$ cat config.mk
export PLATFORM = ihp-sg13g2
export DESIGN_NAME = tnn_feature_loader
export DESIGN_NICKNAME = d
export VERILOG_FILES = /design/src/rtl/tnn_feature_loader.sv
export SDC_FILE = /design/constraint.sdc
export NUM_CORES = 1
export LEC_CHECK = 0
export BUFFER_PORTS_ARGS = -buffer_cell sg13g2_buf_4
export CORE_MARGIN = 35
export CORE_UTILIZATION = 62
export CTS_BUF_LIST = sg13g2_buf_8
export DETAILED_ROUTE_END_ITERATION = 16
export HOLD_SLACK_MARGIN = 0.03
export PLACE_DENSITY = 0.93
export SLEW_MARGIN = 20
export SYNTH_ARGS = -nofsm -noshare
export SYNTH_HDL_FRONTEND = slang
export SYNTH_SLANG_ARGS = --single-unit
$ cat constraint.sdc
create_clock -name clk -period 1.84 [get_ports clk]
set_input_delay 0.092 -clock clk [delete_from_list [all_inputs] [get_ports clk]]
set_output_delay 0.092 -clock clk [all_outputs]
set_load 0.1 [all_outputs]
$ cat src/rtl/tnn_feature_loader.sv
// Streaming front end for the 2-bit-input TNN classifiers. It quantizes raw samples against three
// thresholds, packs NFEAT of them per frame and flags framing errors. Define TNN_LOADER_CNT_EN to add frame_cnt.
module tnn_feature_loader #(
  parameter int unsigned RAW_W = 8,
  parameter int unsigned NFEAT = 9,
  parameter int unsigned T1    = 64,
  parameter int unsigned T2    = 128,
  parameter int unsigned T3    = 192
) (
  input  logic                 clk,
  input  logic                 rst,
  input  logic                 s_valid,
  output logic                 s_ready,
  input  logic [RAW_W-1:0]     s_data,
  input  logic                 s_last,
  output logic                 m_valid,
  input  logic                 m_ready,
  output logic [2*NFEAT-1:0]   m_features,
  output logic                 err
`ifdef TNN_LOADER_CNT_EN
  ,
  output logic [15:0]          frame_cnt
`endif
);

  localparam int unsigned IdxW = (NFEAT > 1) ? $clog2(NFEAT) : 1;
  localparam logic [IdxW-1:0]  LastIdx = IdxW'(NFEAT - 1);
  localparam logic [RAW_W-1:0] Thr1 = RAW_W'(T1);
  localparam logic [RAW_W-1:0] Thr2 = RAW_W'(T2);
  localparam logic [RAW_W-1:0] Thr3 = RAW_W'(T3);

  typedef enum logic [1:0] {StCollect, StHold, StDrain} state_e;

  state_e             state_q, state_d;
  logic [IdxW-1:0]    idx_q, idx_d;
  logic [2*NFEAT-1:0] shadow_q, shadow_d, shadow_wr;
  logic [2*NFEAT-1:0] feat_q, feat_d;
  logic               err_q, err_d;
  logic               beat;
  logic [1:0]         q;

  // Unsigned thresholds are ordered, so the highest one crossed wins.
  function automatic logic [1:0] quantize(input logic [RAW_W-1:0] x);
    logic [1:0] r;
    r = 2'd0;
    if (x >= Thr1) r = 2'd1;
    if (x >= Thr2) r = 2'd2;
    if (x >= Thr3) r = 2'd3;
    return r;
  endfunction

  assign beat = s_valid && s_ready;
  assign q    = quantize(s_data);

  always_comb begin
    shadow_wr = shadow_q;
    for (int k = 0; k < int'(NFEAT); k++) begin
      if (idx_q == IdxW'(k)) shadow_wr[2*k +: 2] = q;
    end
  end

  // State register.
  always_ff @(posedge clk or posedge rst) begin
    if (rst) begin
      state_q <= StCollect;
    end else begin
      state_q <= state_d;
    end
  end

  // Next-state and datapath updates.
  always_comb begin
    state_d  = state_q;
    idx_d    = idx_q;
    shadow_d = shadow_q;
    feat_d   = feat_q;
    err_d    = 1'b0;
    unique case (state_q)
      StCollect: begin
        if (beat) begin
          shadow_d = shadow_wr;
          if (idx_q == LastIdx) begin
            idx_d = '0;
            if (s_last) begin
              feat_d  = shadow_wr;
              state_d = StHold;
            end else begin
              err_d   = 1'b1;
              state_d = StDrain;
            end
          end else if (s_last) begin
            idx_d = '0;
            err_d = 1'b1;
          end else begin
            idx_d = idx_q + 1'b1;
          end
        end
      end
      StHold: begin
        if (m_ready) state_d = StCollect;
      end
      StDrain: begin
        if (beat && s_last) begin
          idx_d   = '0;
          state_d = StCollect;
        end
      end
      default: begin
        idx_d   = '0;
        state_d = StCollect;
      end
    endcase
  end

  // Outputs decode from the state register only, so s_ready never follows m_ready.
  always_comb begin
    s_ready = 1'b1;
    m_valid = 1'b0;
    unique case (state_q)
      StCollect: s_ready = 1'b1;
      StHold: begin
        s_ready = 1'b0;
        m_valid = 1'b1;
      end
      StDrain:   s_ready = 1'b1;
      default:   s_ready = 1'b1;
    endcase
  end

  always_ff @(posedge clk or posedge rst) begin
    if (rst) begin
      idx_q    <= '0;
      shadow_q <= '0;
      feat_q   <= '0;
      err_q    <= 1'b0;
    end else begin
      idx_q    <= idx_d;
      shadow_q <= shadow_d;
      feat_q   <= feat_d;
      err_q    <= err_d;
    end
  end

  assign m_features = feat_q;
  assign err        = err_q;

`ifdef TNN_LOADER_CNT_EN
  logic [15:0] cnt_q;

  always_ff @(posedge clk or posedge rst) begin
    if (rst) begin
      cnt_q <= '0;
    end else if (m_valid && m_ready) begin
      cnt_q <= cnt_q + 16'd1;
    end
  end

  assign frame_cnt = cnt_q;
`endif

endmodule

==> flow_summary.rst, run 1 <==
.. list-table::
   :header-rows: 1

   * - Metric
     - Value
   * - Worst path bufs/invs
     - 3
   * - Data arrival, critical path
     - between 1.5 and 2 ns
   * - Max-fanout violation count
     - 0
   * - Total track usage
     - approximately 4.2%
   * - Average vias per placed instance
     - ~6.6
   * - Remaining antenna violation count
     - 0
   * - Vias in the first global route
     - about 1,500
   * - Number of hold violations in the final report
     - 0
   * - Reg2reg path depth
     - 6
   * - Combined flip-flop and latch cell area
     - 2010 um2
   * - # Max-Cap Violations
     - 0
   * - Static leakage
     - approximately 110 nW
   * - Final clock skew
     - 0.00275 ns
   * - Post-synthesis cell type count
     - 26
   * - Worst slack, placed
     - around 0.38 ns
   * - Final-layout worst hold slack
     - ~0.072 ns
   * - R2r startpoint
     - idx_q[3]$_DFFE_PP0P_
   * - Area used by multi-input combinational logic
     - roughly 1400 um2
   * - CTS sink cnt
     - between 40 and 50
   * - Largest net degree at the start of global routing
     - 9
   * - Effective utilization at floorplan
     - about two thirds
   * - Slowest library cell on the worst path
     - sg13g2_nand4_1
   * - Syn Area/Cell
     - 22.7 um2
   * - Horiz. Die Dim
     - between 100 and 150 um
   * - ANT cells
     - 0
   * - Violation count after the first detailed-routing iteration
     - 92
   * - Final period util
     - between 80 and 90%
   * - Metal2 routed wirelength after detailed routing
     - 3510 um
   * - Post-synthesis instance area
     - between 3000 and 4000 um2
   * - Beginning of the worst hold path
     - m_ready
   * - Placed insts
     - 193
   * - Maximum resistive drop on vdd
     - 3000 uV
   * - Site row count
     - 19
   * - Area of the die
     - around 21,000 um2
   * - Cell area after placement
     - 3990 um2
   * - Buffers from clock root to sink, at most
     - 2
   * - Sequential element share of the synthesized area
     - around 56%
   * - Hold Buf Count CTS
     - 0
   * - Max-slew violation count
     - 0
   * - CTS root buffer
     - sg13g2_buf_8
   * - Power Total
     - about 2.4 mW
   * - Slew of the pin with the lowest slew margin
     - approximately 0.3 ns
   * - Layout area overhead
     - 17.8%
   * - Critical path launch point type
     - flop
   * - Top metal layer carrying routed signals
     - Metal4
   * - Worst rel slew slack
     - 88.1%
   * - Wire per inst
     - roughly 31 um
   * - Estimated wirelength of the detail-placed design
     - 4950 um
   * - Quantity of gates resized following cts
     - 0
   * - Category of the worst setup path capture point
     - flop
   * - Ys Warns
     - 1
   * - Number of fillers in the final layout
     - a little over 200
   * - Critical-path maximum fanout
     - 7
   * - Capture endpoint of the worst hold path
     - state_q[0]$_DFFE_PP0P_
   * - Status
     - completed
   * - Clock slew seen by the registers of the worst setup and hold paths
     - ~0.03 ns
   * - Area of all placed cells without fillers
     - between 4000 and 5000 um2
   * - Placer's final routability congestion estimate
     - roughly 0.49
   * - Post-Syn Nets
     - around 170
   * - Well-Tap Cells
     - 0
   * - Number of antenna violations at the first check in global routing
     - 0
   * - Net count, final
     - between 200 and 250
   * - Worst R2R End
     - m_features[11]$_DFFE_PP0P_
   * - Share of Yosys cell area claimed by the top area cell type
     - about 56%
   * - Global-route wire length before repair
     - about 10000 um
   * - Worst Hold Path Cells
     - 2
   * - Worst skew pair latency
     - 0.17 ns
   * - Area leader, netlist
     - sg13g2_dfrbpq_1
   * - Top area cells in the synthesized netlist
     - sg13g2_dfrbpq_1 56%, sg13g2_mux2_1 25%, sg13g2_o21ai_1 1.8%
   * - Synth Instances
     - between 150 and 200
   * - Clock tree from TritonCTS
     - done
   * - IO Count
     - 34
   * - Setup repair after global routing missed its margin
     - false
   * - Port Buffers
     - 27
   * - Final core occ
     - around 78%
   * - Max Fclk
     - slightly below 700 MHz
   * - # H-tree levels
     - 3
   * - Post-route insts no fill
     - 209
   * - Total power divided by cell area
     - about 560 nW/um2
   * - FF+latch count, synth
     - 41
   * - Remaining routing DRC violations
     - 0
   * - WP data required
     - approximately 1.9 ns
   * - Type of the worst setup path
     - flop to flop
   * - Overall via count from detail_route
     - approximately 1,400
   * - Proportion of layout cells with a drive suffix above 1
     - 20.6%
   * - CP delay by family, top
     - simple AND/OR/NAND/NOR gates
   * - Final worst path period need
     - between 1 and 1.5 ns
   * - Setup TNS
     - 0 ns
   * - Remaining Overflow, GRT
     - 0
   * - Die Y-Extent
     - 146 um
   * - Final routed wirelength across all metal layers
     - between 6000 and 7000 um
   * - Metal3 wire length
     - ~2800 um
   * - Biggest cell delay along the critical path
     - roughly 0.34 ns
   * - Area of the core
     - 5450 um2
   * - Worst-case setup margin in the final layout
     - between 0.3 and 0.4 ns
   * - Number of failing setup endpoints in the final timing report
     - 0
   * - Number of buffers created by CTS
     - 9
   * - Metal4 layer wire length in the routed design
     - approximately 140 um
   * - List of cells traversed by the critical path
     - inv_2 > nor4_2 > nand4_1 > buf_4 > buf_2 > mux2_1
   * - First-pass DRT Iterations
     - 4
   * - Register-to-register setup slack
     - around 0.36 ns
   * - Buffers inserted during post-CTS setup optimization
     - 0
   * - Type of the most critical hold path
     - input pin to flop
how the worst max path moves through the flow:
stage	depth (start not counted)	to	startpoint	slack [ns]
finish	6	m_features[11]$_DFFE_PP0P_	idx_q[3]$_DFFE_PP0P_	0.36
global route	6	m_features[11]$_DFFE_PP0P_	idx_q[3]$_DFFE_PP0P_	0.24
CTS	6	m_features[11]$_DFFE_PP0P_	idx_q[3]$_DFFE_PP0P_	0.37
detailed placement	6	m_features[15]$_DFFE_PP0P_	idx_q[3]$_DFFE_PP0P_	0.38
global placement	6	m_features[12]$_DFFE_PP0P_	idx_q[3]$_DFFE_PP0P_	0.45
floorplan	4	state_q[0]$_DFFE_PP0P_	state_q[0]$_DFFE_PP0P_	0.33
synthesized netlist by cell type (all sizes together):
| cell type | number |
|---|---|
| dfrbpq | 41 |
| a21o | 2 |
| nor2 | 4 |
| and3 | 1 |
| buf | 12 |
| a21oi | 4 |
| nand4 | 2 |
| nand2b | 4 |
| inv | 6 |
| mux2 | 50 |
| a22oi | 1 |
| xnor2 | 1 |
| nor4 | 5 |
| or2 | 1 |
| nor2b | 4 |
| nand2 | 4 |
| nor3 | 4 |
| nand3b | 1 |
| or3 | 1 |
| nand3 | 4 |
| o21ai | 7 |
registers in the layout, indices dropped and copies added (netlist names):
register and count:
shadow_q 16, state_q 2, idx_q 4, m_features 18
err 1
logic make-up after synthesis:
kind of cell,count (synthesis),share of synthesized area [%]
XOR/XNOR,1,0.403
AND/OR/NAND/NOR,35,9.67
buffers and inverters,18,5.24
AO/OA/AOI/OAI,14,3.78
flip-flops,41,55.7
multiplexers,50,25.2
worst register-to-register path: stages, from the launching register on:
cell and delay [ns]:
sg13g2_dfrbpq_1 0.26, sg13g2_inv_2 0.07, sg13g2_nor4_2 0.21, sg13g2_nand4_1 0.34, sg13g2_buf_4 0.19, sg13g2_buf_2 0.12, sg13g2_mux2_1 0.16
where the power goes:
group	internal (mW)	switching (mW)
logic	0.177	0.147
registers	1.41	0.0534
clock network	0.371	0.239
final cells by class:
type / instances / share of cell area [%]
flip-flops and latches: 41 / 47.3
multi-input cells: 100 / 33.2
repair buffers: 46 / 12.7
clock buffers: 9 / 5.00
clock inverters: 7 / 0.898
inverters: 6 / 0.812
layer usage:
| metal | track usage (%) | vias up |
|---|---|---|
| Metal5 | 0 | - |
| Metal1 | - | 693 |
| Metal2 | 10.4 | 661 |
| Metal4 | 0 | 0 |
| Metal3 | 6.75 | 34 |
cells in the final DEF (no fill, tap or decap):
cell type / synthesis / routed
sg13g2_and3_1: 1 / 1
sg13g2_xnor2_1: 1 / 1
sg13g2_nor4_1: 3 / 3
sg13g2_buf_1: 4 / 16
sg13g2_mux2_1: 50 / 50
sg13g2_buf_8: 0 / 9
sg13g2_buf_2: 4 / 2
sg13g2_dfrbpq_1: 41 / 41
sg13g2_nand4_1: 2 / 2
sg13g2_nand2b_1: 4 / 4
sg13g2_inv_2: 1 / 1
sg13g2_nor2b_1: 4 / 3
sg13g2_buf_4: 3 / 28
sg13g2_nor2_1: 4 / 4
sg13g2_o21ai_1: 7 / 7
sg13g2_a22oi_1: 1 / 1
sg13g2_inv_1: 5 / 12
sg13g2_or2_1: 1 / 1
sg13g2_a21o_1: 2 / 2
sg13g2_nand3_1: 4 / 4
sg13g2_or3_1: 1 / 1
sg13g2_nand2_1: 4 / 4
sg13g2_a21oi_1: 4 / 4
sg13g2_nor2b_2: 0 / 1
sg13g2_nand3b_1: 1 / 1
sg13g2_nor4_2: 2 / 2
sg13g2_nor3_1: 4 / 4
Power figures use the tool's default switching activity.
==> run 2: changes to the inputs <==
--- a/config.mk
+++ b/config.mk
@@ -7,11 +7,11 @@
 export LEC_CHECK = 0
 export BUFFER_PORTS_ARGS = -buffer_cell sg13g2_buf_4
 export CORE_MARGIN = 35
-export CORE_UTILIZATION = 62
+export CORE_UTILIZATION = 52
 export CTS_BUF_LIST = sg13g2_buf_8
 export DETAILED_ROUTE_END_ITERATION = 16
 export HOLD_SLACK_MARGIN = 0.03
-export PLACE_DENSITY = 0.93
+export PLACE_DENSITY = 0.83
 export SLEW_MARGIN = 20
 export SYNTH_ARGS = -nofsm -noshare
 export SYNTH_HDL_FRONTEND = slang
==> constraint.sdc (replaced) <==
create_clock -name clk -period 1.2 [get_ports clk]
set_input_delay 0.06 -clock clk [delete_from_list [all_inputs] [get_ports clk]]
set_output_delay 0.06 -clock clk [all_outputs]
set_load 0.1 [all_outputs]
==> run 2 against run 1 <==
Worst setup slack worse by 0.28 ns. Register-to-register slack lost 0.28 ns. Via count decreased by 3.1%. Largest cell class unchanged. Critical path type unchanged. Utilization down 13 points. Power increased by 53%. Global-route usage shrank 0.66 points. Design area grew 0.68%. Final cell count rose by 1.4%. Clock-buffer cell count is the same. Clock skew up 0.00065 ns. Clock power is 53% higher.
==> flow_summary.rst, run 2 (same netlist as run 1, synthesis figures left out) <==
.. list-table::
   :header-rows: 1

   * - Metric
     - Value
   * - Status
     - completed
   * - Net count, final
     - 220
   * - Overall via count from detail_route
     - ~1,300
   * - Clock tree from TritonCTS
     - done
   * - # H-tree levels
     - 3
   * - Number of fillers in the final layout
     - 298
   * - CTS root buffer
     - sg13g2_buf_8
   * - Max Fclk
     - 890 MHz
   * - Final clock skew
     - 0.00340 ns
   * - Final worst path period need
     - 1.12 ns
   * - Estimated wirelength of the detail-placed design
     - around 4800 um
   * - Site row count
     - 21
   * - Setup TNS
     - 0 ns
   * - Worst rel slew slack
     - roughly nine tenths
   * - CTS sink cnt
     - 41
   * - Slew of the pin with the lowest slew margin
     - around 0.23 ns
   * - Area of the die
     - about 23,000 um2
   * - Max-fanout violation count
     - 0
   * - Buffers inserted during post-CTS setup optimization
     - 0
   * - Metal4 layer wire length in the routed design
     - ~36 um
   * - Average vias per placed instance
     - 6.34
   * - Placer's final routability congestion estimate
     - between 0.4 and 0.5
   * - Final routed wirelength across all metal layers
     - ~6000 um
   * - ANT cells
     - 0
   * - Violation count after the first detailed-routing iteration
     - 54
   * - Category of the worst setup path capture point
     - flop
   * - Static leakage
     - ~180 nW
   * - Total track usage
     - under 10%
   * - Buffers from clock root to sink, at most
     - 2
   * - Type of the worst setup path
     - flop to flop
   * - Quantity of gates resized following cts
     - 0
   * - Critical-path maximum fanout
     - 6
   * - Data arrival, critical path
     - between 1 and 1.5 ns
   * - Remaining routing DRC violations
     - 0
   * - Reg2reg path depth
     - 4
   * - Critical path launch point type
     - flop
   * - Type of the most critical hold path
     - input pin to flop
   * - Most frequent standard cell in the layout excluding fill and tap cells
     - sg13g2_mux2_1
   * - Metal3 wire length
     - approximately 2900 um
   * - IO Count
     - 34
   * - Commonest cells after routing, fill and taps aside
     - 50 x sg13g2_mux2_1, 41 x sg13g2_dfrbpq_1, 28 x sg13g2_buf_4, 18 x sg13g2_buf_1, 11 x sg13g2_inv_1
   * - First-pass DRT Iterations
     - 4
   * - Worst Hold Path Cells
     - 2
   * - Global-route wire length before repair
     - 9420 um
   * - Final period util
     - 93.6%
   * - Total power divided by cell area
     - ~860 nW/um2
   * - Remaining antenna violation count
     - 0
   * - Maximum resistive drop on vdd
     - ~5500 uV
   * - Proportion of layout cells with a drive suffix above 1
     - 21.2%
   * - Wire per inst
     - approximately 29 um
   * - Vias in the first global route
     - between 1,000 and 1,500
   * - Well-Tap Cells
     - 0
   * - WP data required
     - approximately 1.3 ns
   * - Number of hold violations in the final report
     - 0
   * - Metal2 routed wirelength after detailed routing
     - around 3200 um
   * - Layout area overhead
     - 18.6%
   * - Hold Buf Count CTS
     - 0
   * - Number of antenna violations at the first check in global routing
     - 0
   * - Port Buffers
     - 27
   * - Number of buffers created by CTS
     - 9
   * - Power Total
     - 3.66 mW
   * - Largest net degree at the start of global routing
     - 9
   * - # Max-Cap Violations
     - 0
   * - Die Y-Extent
     - between 150 and 200 um
   * - Area of the core
     - 6590 um2
   * - Largest register FFs
     - 18
   * - Max-slew violation count
     - 0
   * - Clock slew seen by the registers of the worst setup and hold paths
     - 0.03 ns
   * - Horiz. Die Dim
     - between 150 and 200 um
   * - Worst skew pair latency
     - around 0.17 ns
   * - Effective utilization at floorplan
     - between 50% and 60%
   * - Remaining Overflow, GRT
     - 0
   * - Number of failing setup endpoints in the final timing report
     - 0
   * - Setup repair after global routing missed its margin
     - false
## run 2: routing by layer
| metal | part of all wire, % | up-vias | GRT usage, % |
|---|---|---|---|
| Metal1 | - | 696 | - |
| Metal2 | 52 | 638 | 7.97 |
| Metal3 | 47 | 11 | 6.33 |
| Metal4 | 0.59 | 0 | 0 |
| Metal5 | 0 | - | 0 |
## run 2: cell type report
cell class | instances | area (um2) | area share (%)
Clock buffer | 9 | 212 | 4.97
Clock inverter | 7 | 38.1 | 0.892
Inverter | 6 | 39.9 | 0.934
Multi-Input combinational cell | 100 | 1410 | 33.0
Sequential cell | 41 | 2010 | 47.0
Timing Repair Buffer | 49 | 564 | 13.2
## run 2: stage by stage
stage                     std cells  util (%)  setup WS (ns)  area [um2]  hold slack (ns)
after global routing            212      64.8        0.00415        4270           0.0421
after detailed placement        196      61.0         0.0613        4020            0.214
after floorplan                 159         -        0.00168        3610            0.141
after global placement          196      61.0         0.0920        4020            0.215
final                           212      64.8         0.0767        4270           0.0401
after CTS                       212      64.8         0.0532        4270           0.0324
## run 2: worst max-delay path: stages, from the launching register on
cell and delay (ns):
sg13g2_dfrbpq_1 0.23, sg13g2_buf_1 0.15, sg13g2_nor4_2 0.26, sg13g2_nand3_1 0.19
sg13g2_mux2_1 0.17
## run 2: power breakdown
part | internal (mW) | switching, mW | total (mW)
sequential | 2.16 | 0.0807 | 2.24
combinational | 0.273 | 0.217 | 0.490
clock | 0.568 | 0.363 | 0.931
total | 3.00 | 0.661 | 3.66
## run 2: final timing paths
path / endpoint / slack [ns] / from
min reg2reg: m_features[17]$_DFFE_PP0P_ / 0.32 / m_features[17]$_DFFE_PP0P_
max: shadow_q[1]$_DFFE_PP0P_ / 0.08 / idx_q[2]$_DFFE_PP0P_
min in group asynchronous: m_features[7]$_DFFE_PP0P_ / 0.23 / rst
max reg2reg: shadow_q[1]$_DFFE_PP0P_ / 0.08 / idx_q[2]$_DFFE_PP0P_
max in group asynchronous: shadow_q[4]$_DFFE_PP0P_ / 0.60 / rst
min: state_q[0]$_DFFE_PP0P_ / 0.04 / m_ready
==> run 3: changes to the inputs <==
--- a/config.mk
+++ b/config.mk
@@ -5,6 +5,7 @@
 export SDC_FILE = /design/constraint.sdc
 export NUM_CORES = 1
 export LEC_CHECK = 0
+export ABC_AREA = 1
 export BUFFER_PORTS_ARGS = -buffer_cell sg13g2_buf_4
 export CORE_MARGIN = 35
 export CORE_UTILIZATION = 52
==> run 3 against run 2 <==
Worst setup slack improved by 0.021 ns. Sequential share of layout area decreased by 1.5 points. Largest power group unchanged. First-iteration DRC count increased by 80%. Power decreased by 4.4%. Routed wire length increased by 12%. Die area increased by 3.6%. Worst hold slack improved by 0.063 ns. Combinational power decreased by 28%.
==> flow_summary.rst, run 3 <==
.. list-table::
   :header-rows: 1

   * - Metric
     - Value
   * - Status
     - completed
   * - Metal2 routed wirelength after detailed routing
     - between 3000 and 4000 um
   * - Cell type with the highest occurrence count on the critical path
     - sg13g2_nand2_1
   * - Static leakage
     - roughly 180 nW
   * - Estimated wirelength of the detail-placed design
     - 5260 um
   * - Final-layout worst hold slack
     - 0.103 ns
   * - Global routing Metal3 resource utilization
     - 5.95%
   * - Metal3 wire length
     - about 2900 um
   * - Average vias per placed instance
     - between 5 and 6
   * - Biggest cell delay along the critical path
     - 0.19 ns
   * - Layout area overhead
     - 20.4%
   * - Reg2reg path depth
     - 7
   * - Area leader, netlist
     - sg13g2_dfrbpq_1
   * - Post-Syn Nets
     - 275
   * - Site row count
     - 22
   * - Total power divided by cell area
     - about 760 nW/um2
   * - Leading post-synthesis cells by instance count
     - 134 x sg13g2_nand2_1, 43 x sg13g2_dfrbpq_1, 22 x sg13g2_o21ai_1, 20 x sg13g2_nand2_2, 14 x sg13g2_inv_1
   * - Metal4 layer wire length in the routed design
     - between 90 and 100 um
   * - Layer with the highest usage
     - Metal2
   * - Final worst path period need
     - around 1.1 ns
   * - Number of hold violations in the final report
     - 0
   * - Combined flip-flop and latch cell area
     - approximately 2100 um2
   * - Sequential element share of the synthesized area
     - between 50 and 60%
   * - Post-synthesis instance area
     - around 3800 um2
   * - Vias in the first global route
     - 1,811
   * - Max-slew violation count
     - 0
   * - Effective utilization at floorplan
     - ~54%
   * - Number of buffers created by CTS
     - 9
   * - Net load switching power
     - ~670 uW
   * - IO Count
     - 34
   * - Top area cells in the synthesized netlist
     - sg13g2_dfrbpq_1 55%, sg13g2_nand2_1 25%, sg13g2_nand2_2 5.7%
   * - Post-synthesis cell type count
     - 17
   * - Final clock skew
     - 0.00334 ns
   * - Type of the most critical hold path
     - input pin to flop
   * - WP data required
     - 1.26 ns
   * - Share of Yosys cell area claimed by the top area cell type
     - 54.8%
   * - Global-route wire length before repair
     - around 11,000 um
   * - Register-to-register setup slack
     - just under 0.1 ns
   * - Setup repair after global routing missed its margin
     - true
   * - ANT cells
     - 0
   * - Die Y-Extent
     - between 150 and 200 um
   * - Post-route insts no fill
     - between 300 and 400
   * - Number of antenna violations at the first check in global routing
     - 0
   * - Metal2 Usage GRT
     - 10.5%
   * - Net count, final
     - approximately 330
   * - Worst-case setup margin in the final layout
     - approximately 0.1 ns
   * - Hold Buf Count CTS
     - 0
   * - Worst slack, placed
     - roughly 0.08 ns
   * - Area used by multi-input combinational logic
     - between 1500 and 2000 um2
   * - Number of fillers in the final layout
     - around 380
   * - Max Fclk
     - 907 MHz
   * - Ys Warns
     - 1
   * - Relative contribution of the clock network to total power
     - 26.9%
   * - Buffers from clock root to sink, at most
     - 2
   * - Commonest cells after routing, fill and taps aside
     - 132 x sg13g2_nand2_1, 43 x sg13g2_dfrbpq_1, 29 x sg13g2_buf_4, 22 x sg13g2_nand2_2, 22 x sg13g2_o21ai_1
   * - Type of the worst setup path
     - flop to flop
   * - Worst skew pair latency
     - 0.18 ns
   * - GR Util Metal4
     - 0%
   * - Area of the die
     - 24,300 um2
   * - Slowest library cell on the worst path
     - sg13g2_dfrbpq_1
   * - Well-Tap Cells
     - 0
   * - R2r startpoint
     - idx_q[0]$_DFFE_PP0P_
   * - Remaining antenna violation count
     - 0
   * - Beginning of the worst hold path
     - m_ready
   * - # H-tree levels
     - 3
   * - Total track usage
     - 3.99%
   * - Slew of the pin with the lowest slew margin
     - about 0.27 ns
   * - Proportion of layout cells with a drive suffix above 1
     - between 20% and 30%
   * - Overall via count from detail_route
     - 1,749
   * - Worst rel slew slack
     - 89.2%
   * - # Max-Cap Violations
     - 0
   * - Worst Hold Path Cells
     - 3
   * - Data arrival, critical path
     - roughly 1.2 ns
   * - Number of failing setup endpoints in the final timing report
     - 0
   * - Critical path launch point type
     - flop
   * - Remaining Overflow, GRT
     - 0
   * - CTS root buffer
     - sg13g2_buf_8
   * - Capture endpoint of the worst hold path
     - state_q[0]$_DFFE_PP0P_
   * - Synth Instances
     - between 200 and 300
   * - Critical-path maximum fanout
     - 5
   * - Placer's final routability congestion estimate
     - ~0.48
   * - P_int
     - about 2.8 mW
   * - Syn Area/Cell
     - 14.7 um2
   * - List of cells traversed by the critical path
     - buf_1 > inv_1 > nor2_1 > nand2_1 > o21ai_1 > nand2_1 > nand2_1
   * - Most frequent standard cell in the layout excluding fill and tap cells
     - sg13g2_nand2_1
   * - Violation count after the first detailed-routing iteration
     - 97
   * - Power Total
     - 3.50 mW
   * - Most used flip-flop cell after synthesis
     - sg13g2_dfrbpq_1
   * - Final routed wirelength across all metal layers
     - approximately 7000 um
   * - Remaining routing DRC violations
     - 0
   * - CTS sink cnt
     - 43
   * - Final period util
     - 91.8%
   * - Seq pwr share
     - a little over three fifths
   * - Horiz. Die Dim
     - between 150 and 200 um
   * - Wire per inst
     - approximately 21 um
   * - Dominant cell by count in the synthesized netlist
     - sg13g2_nand2_1
   * - Clock slew seen by the registers of the worst setup and hold paths
     - ~0.03 ns
   * - Area of the core
     - between 7000 and 8000 um2
   * - Relative contribution of combinational cells to total power
     - approximately 10%
   * - Maximum resistive drop on vdd
     - between 5000 and 6000 uV
   * - Worst R2R End
     - shadow_q[3]$_DFFE_PP0P_
   * - First-pass DRT Iterations
     - 4
   * - Largest net degree at the start of global routing
     - 9
   * - Category of the worst setup path capture point
     - flop
   * - Max-fanout violation count
     - 0
   * - Placed insts
     - a little over 300
   * - Port Buffers
     - 27
   * - FF+latch count, synth
     - 43
   * - Clock tree from TritonCTS
     - done
   * - Switching part of the total
     - 19.0%
-- run 3: changes by cell type after synthesis, sizes merged, moves of 3 or more --
| cell | before | now |
|---|---|---|
| mux2 | 50 | 0 |
| nand2b | 4 | 1 |
| o21ai | 7 | 22 |
| buf | 12 | 5 |
| nand2 | 4 | 154 |
| inv | 6 | 15 |
| nor4 | 5 | 0 |
| nor2 | 4 | 11 |
| nor2b | 4 | 0 |
-- run 3: metrics by stage --
step / utilization [%] / TNS, ns / instance area (um2)
floorplan: - / 0 / 3860
global placement: 61.3 / 0 / 4380
detailed placement: 61.3 / 0 / 4380
CTS: 64.7 / 0 / 4620
global route: 64.8 / -0.0606 / 4630
finish: 64.8 / 0 / 4630
-- run 3: worst max-delay path, delay by kind of cell, from the launching register on --
kind            cells  cell delay [ns]
simple gates        4             0.42
buf+inv             2             0.20
flops               1             0.19
compound gates      1             0.18
-- run 3: cell families after synthesis --
logic type	share of synthesized area, %
DFF	54.8
xor gates and xnor gates	0.378
buffers and inverters	3.73
AOI/OAI and AO/OA	5.66
and+or+nand+nor	35.4
-- run 3: worst max-delay path by stage --
stage | startpoint | endpoint | slack [ns] | cells past startpoint
2_1_floorplan | state_q[0]$_DFFE_PP0P_ | idx_q[0]$_DFFE_PP0P_ | 0.02 | 6
3_3_place_gp | idx_q[0]$_DFFE_PP0P_ | m_features[16]$_DFFE_PP0P_ | 0.13 | 7
3_5_place_dp | idx_q[0]$_DFFE_PP0P_ | m_features[15]$_DFFE_PP0P_ | 0.08 | 7
4_1_cts | idx_q[0]$_DFFE_PP0P_ | m_features[15]$_DFFE_PP0P_ | 0.08 | 7
5_1_grt | idx_q[0]$_DFFE_PP0P_ | shadow_q[2]$_DFFE_PP0P_ | -0.02 | 7
6_report | idx_q[0]$_DFFE_PP0P_ | shadow_q[3]$_DFFE_PP0P_ | 0.1 | 7
-- run 3: area by class of cell --
cell class | instances | share of cell area, %
clock buffer | 9 | 4.58
clock inverter | 5 | 0.588
inverter | 15 | 1.96
sequential | 43 | 45.5
multi-input combinational | 199 | 34.7
timing repair buffer | 47 | 12.7
-- run 3: power groups by stage --
stage | clock network (mW) | logic [mW] | registers [mW]
CTS | 0.957 | 0.350 | 2.21
detailed placement | 0 | 0.345 | 2.23
global route | 1.01 | 0.400 | 2.22
global placement | 0 | 0.336 | 2.22
finish | 0.944 | 0.352 | 2.21
floorplan | 0 | 0.234 | 2.24
-- run 3: routing by layer --
layer | vias to the layer above | part of all wire, %
Metal5 | - | 0
Metal2 | 770 | 56
Metal4 | 0 | 1.4
Metal1 | 957 | -
Metal3 | 22 | 42
-- run 3: repair_timing --
item                       4_1_cts  5_1_grt
setup buffers                    0        1
hold endpoints to repair         0        0
setup endpoints to repair        0       10
resized for setup                0        1
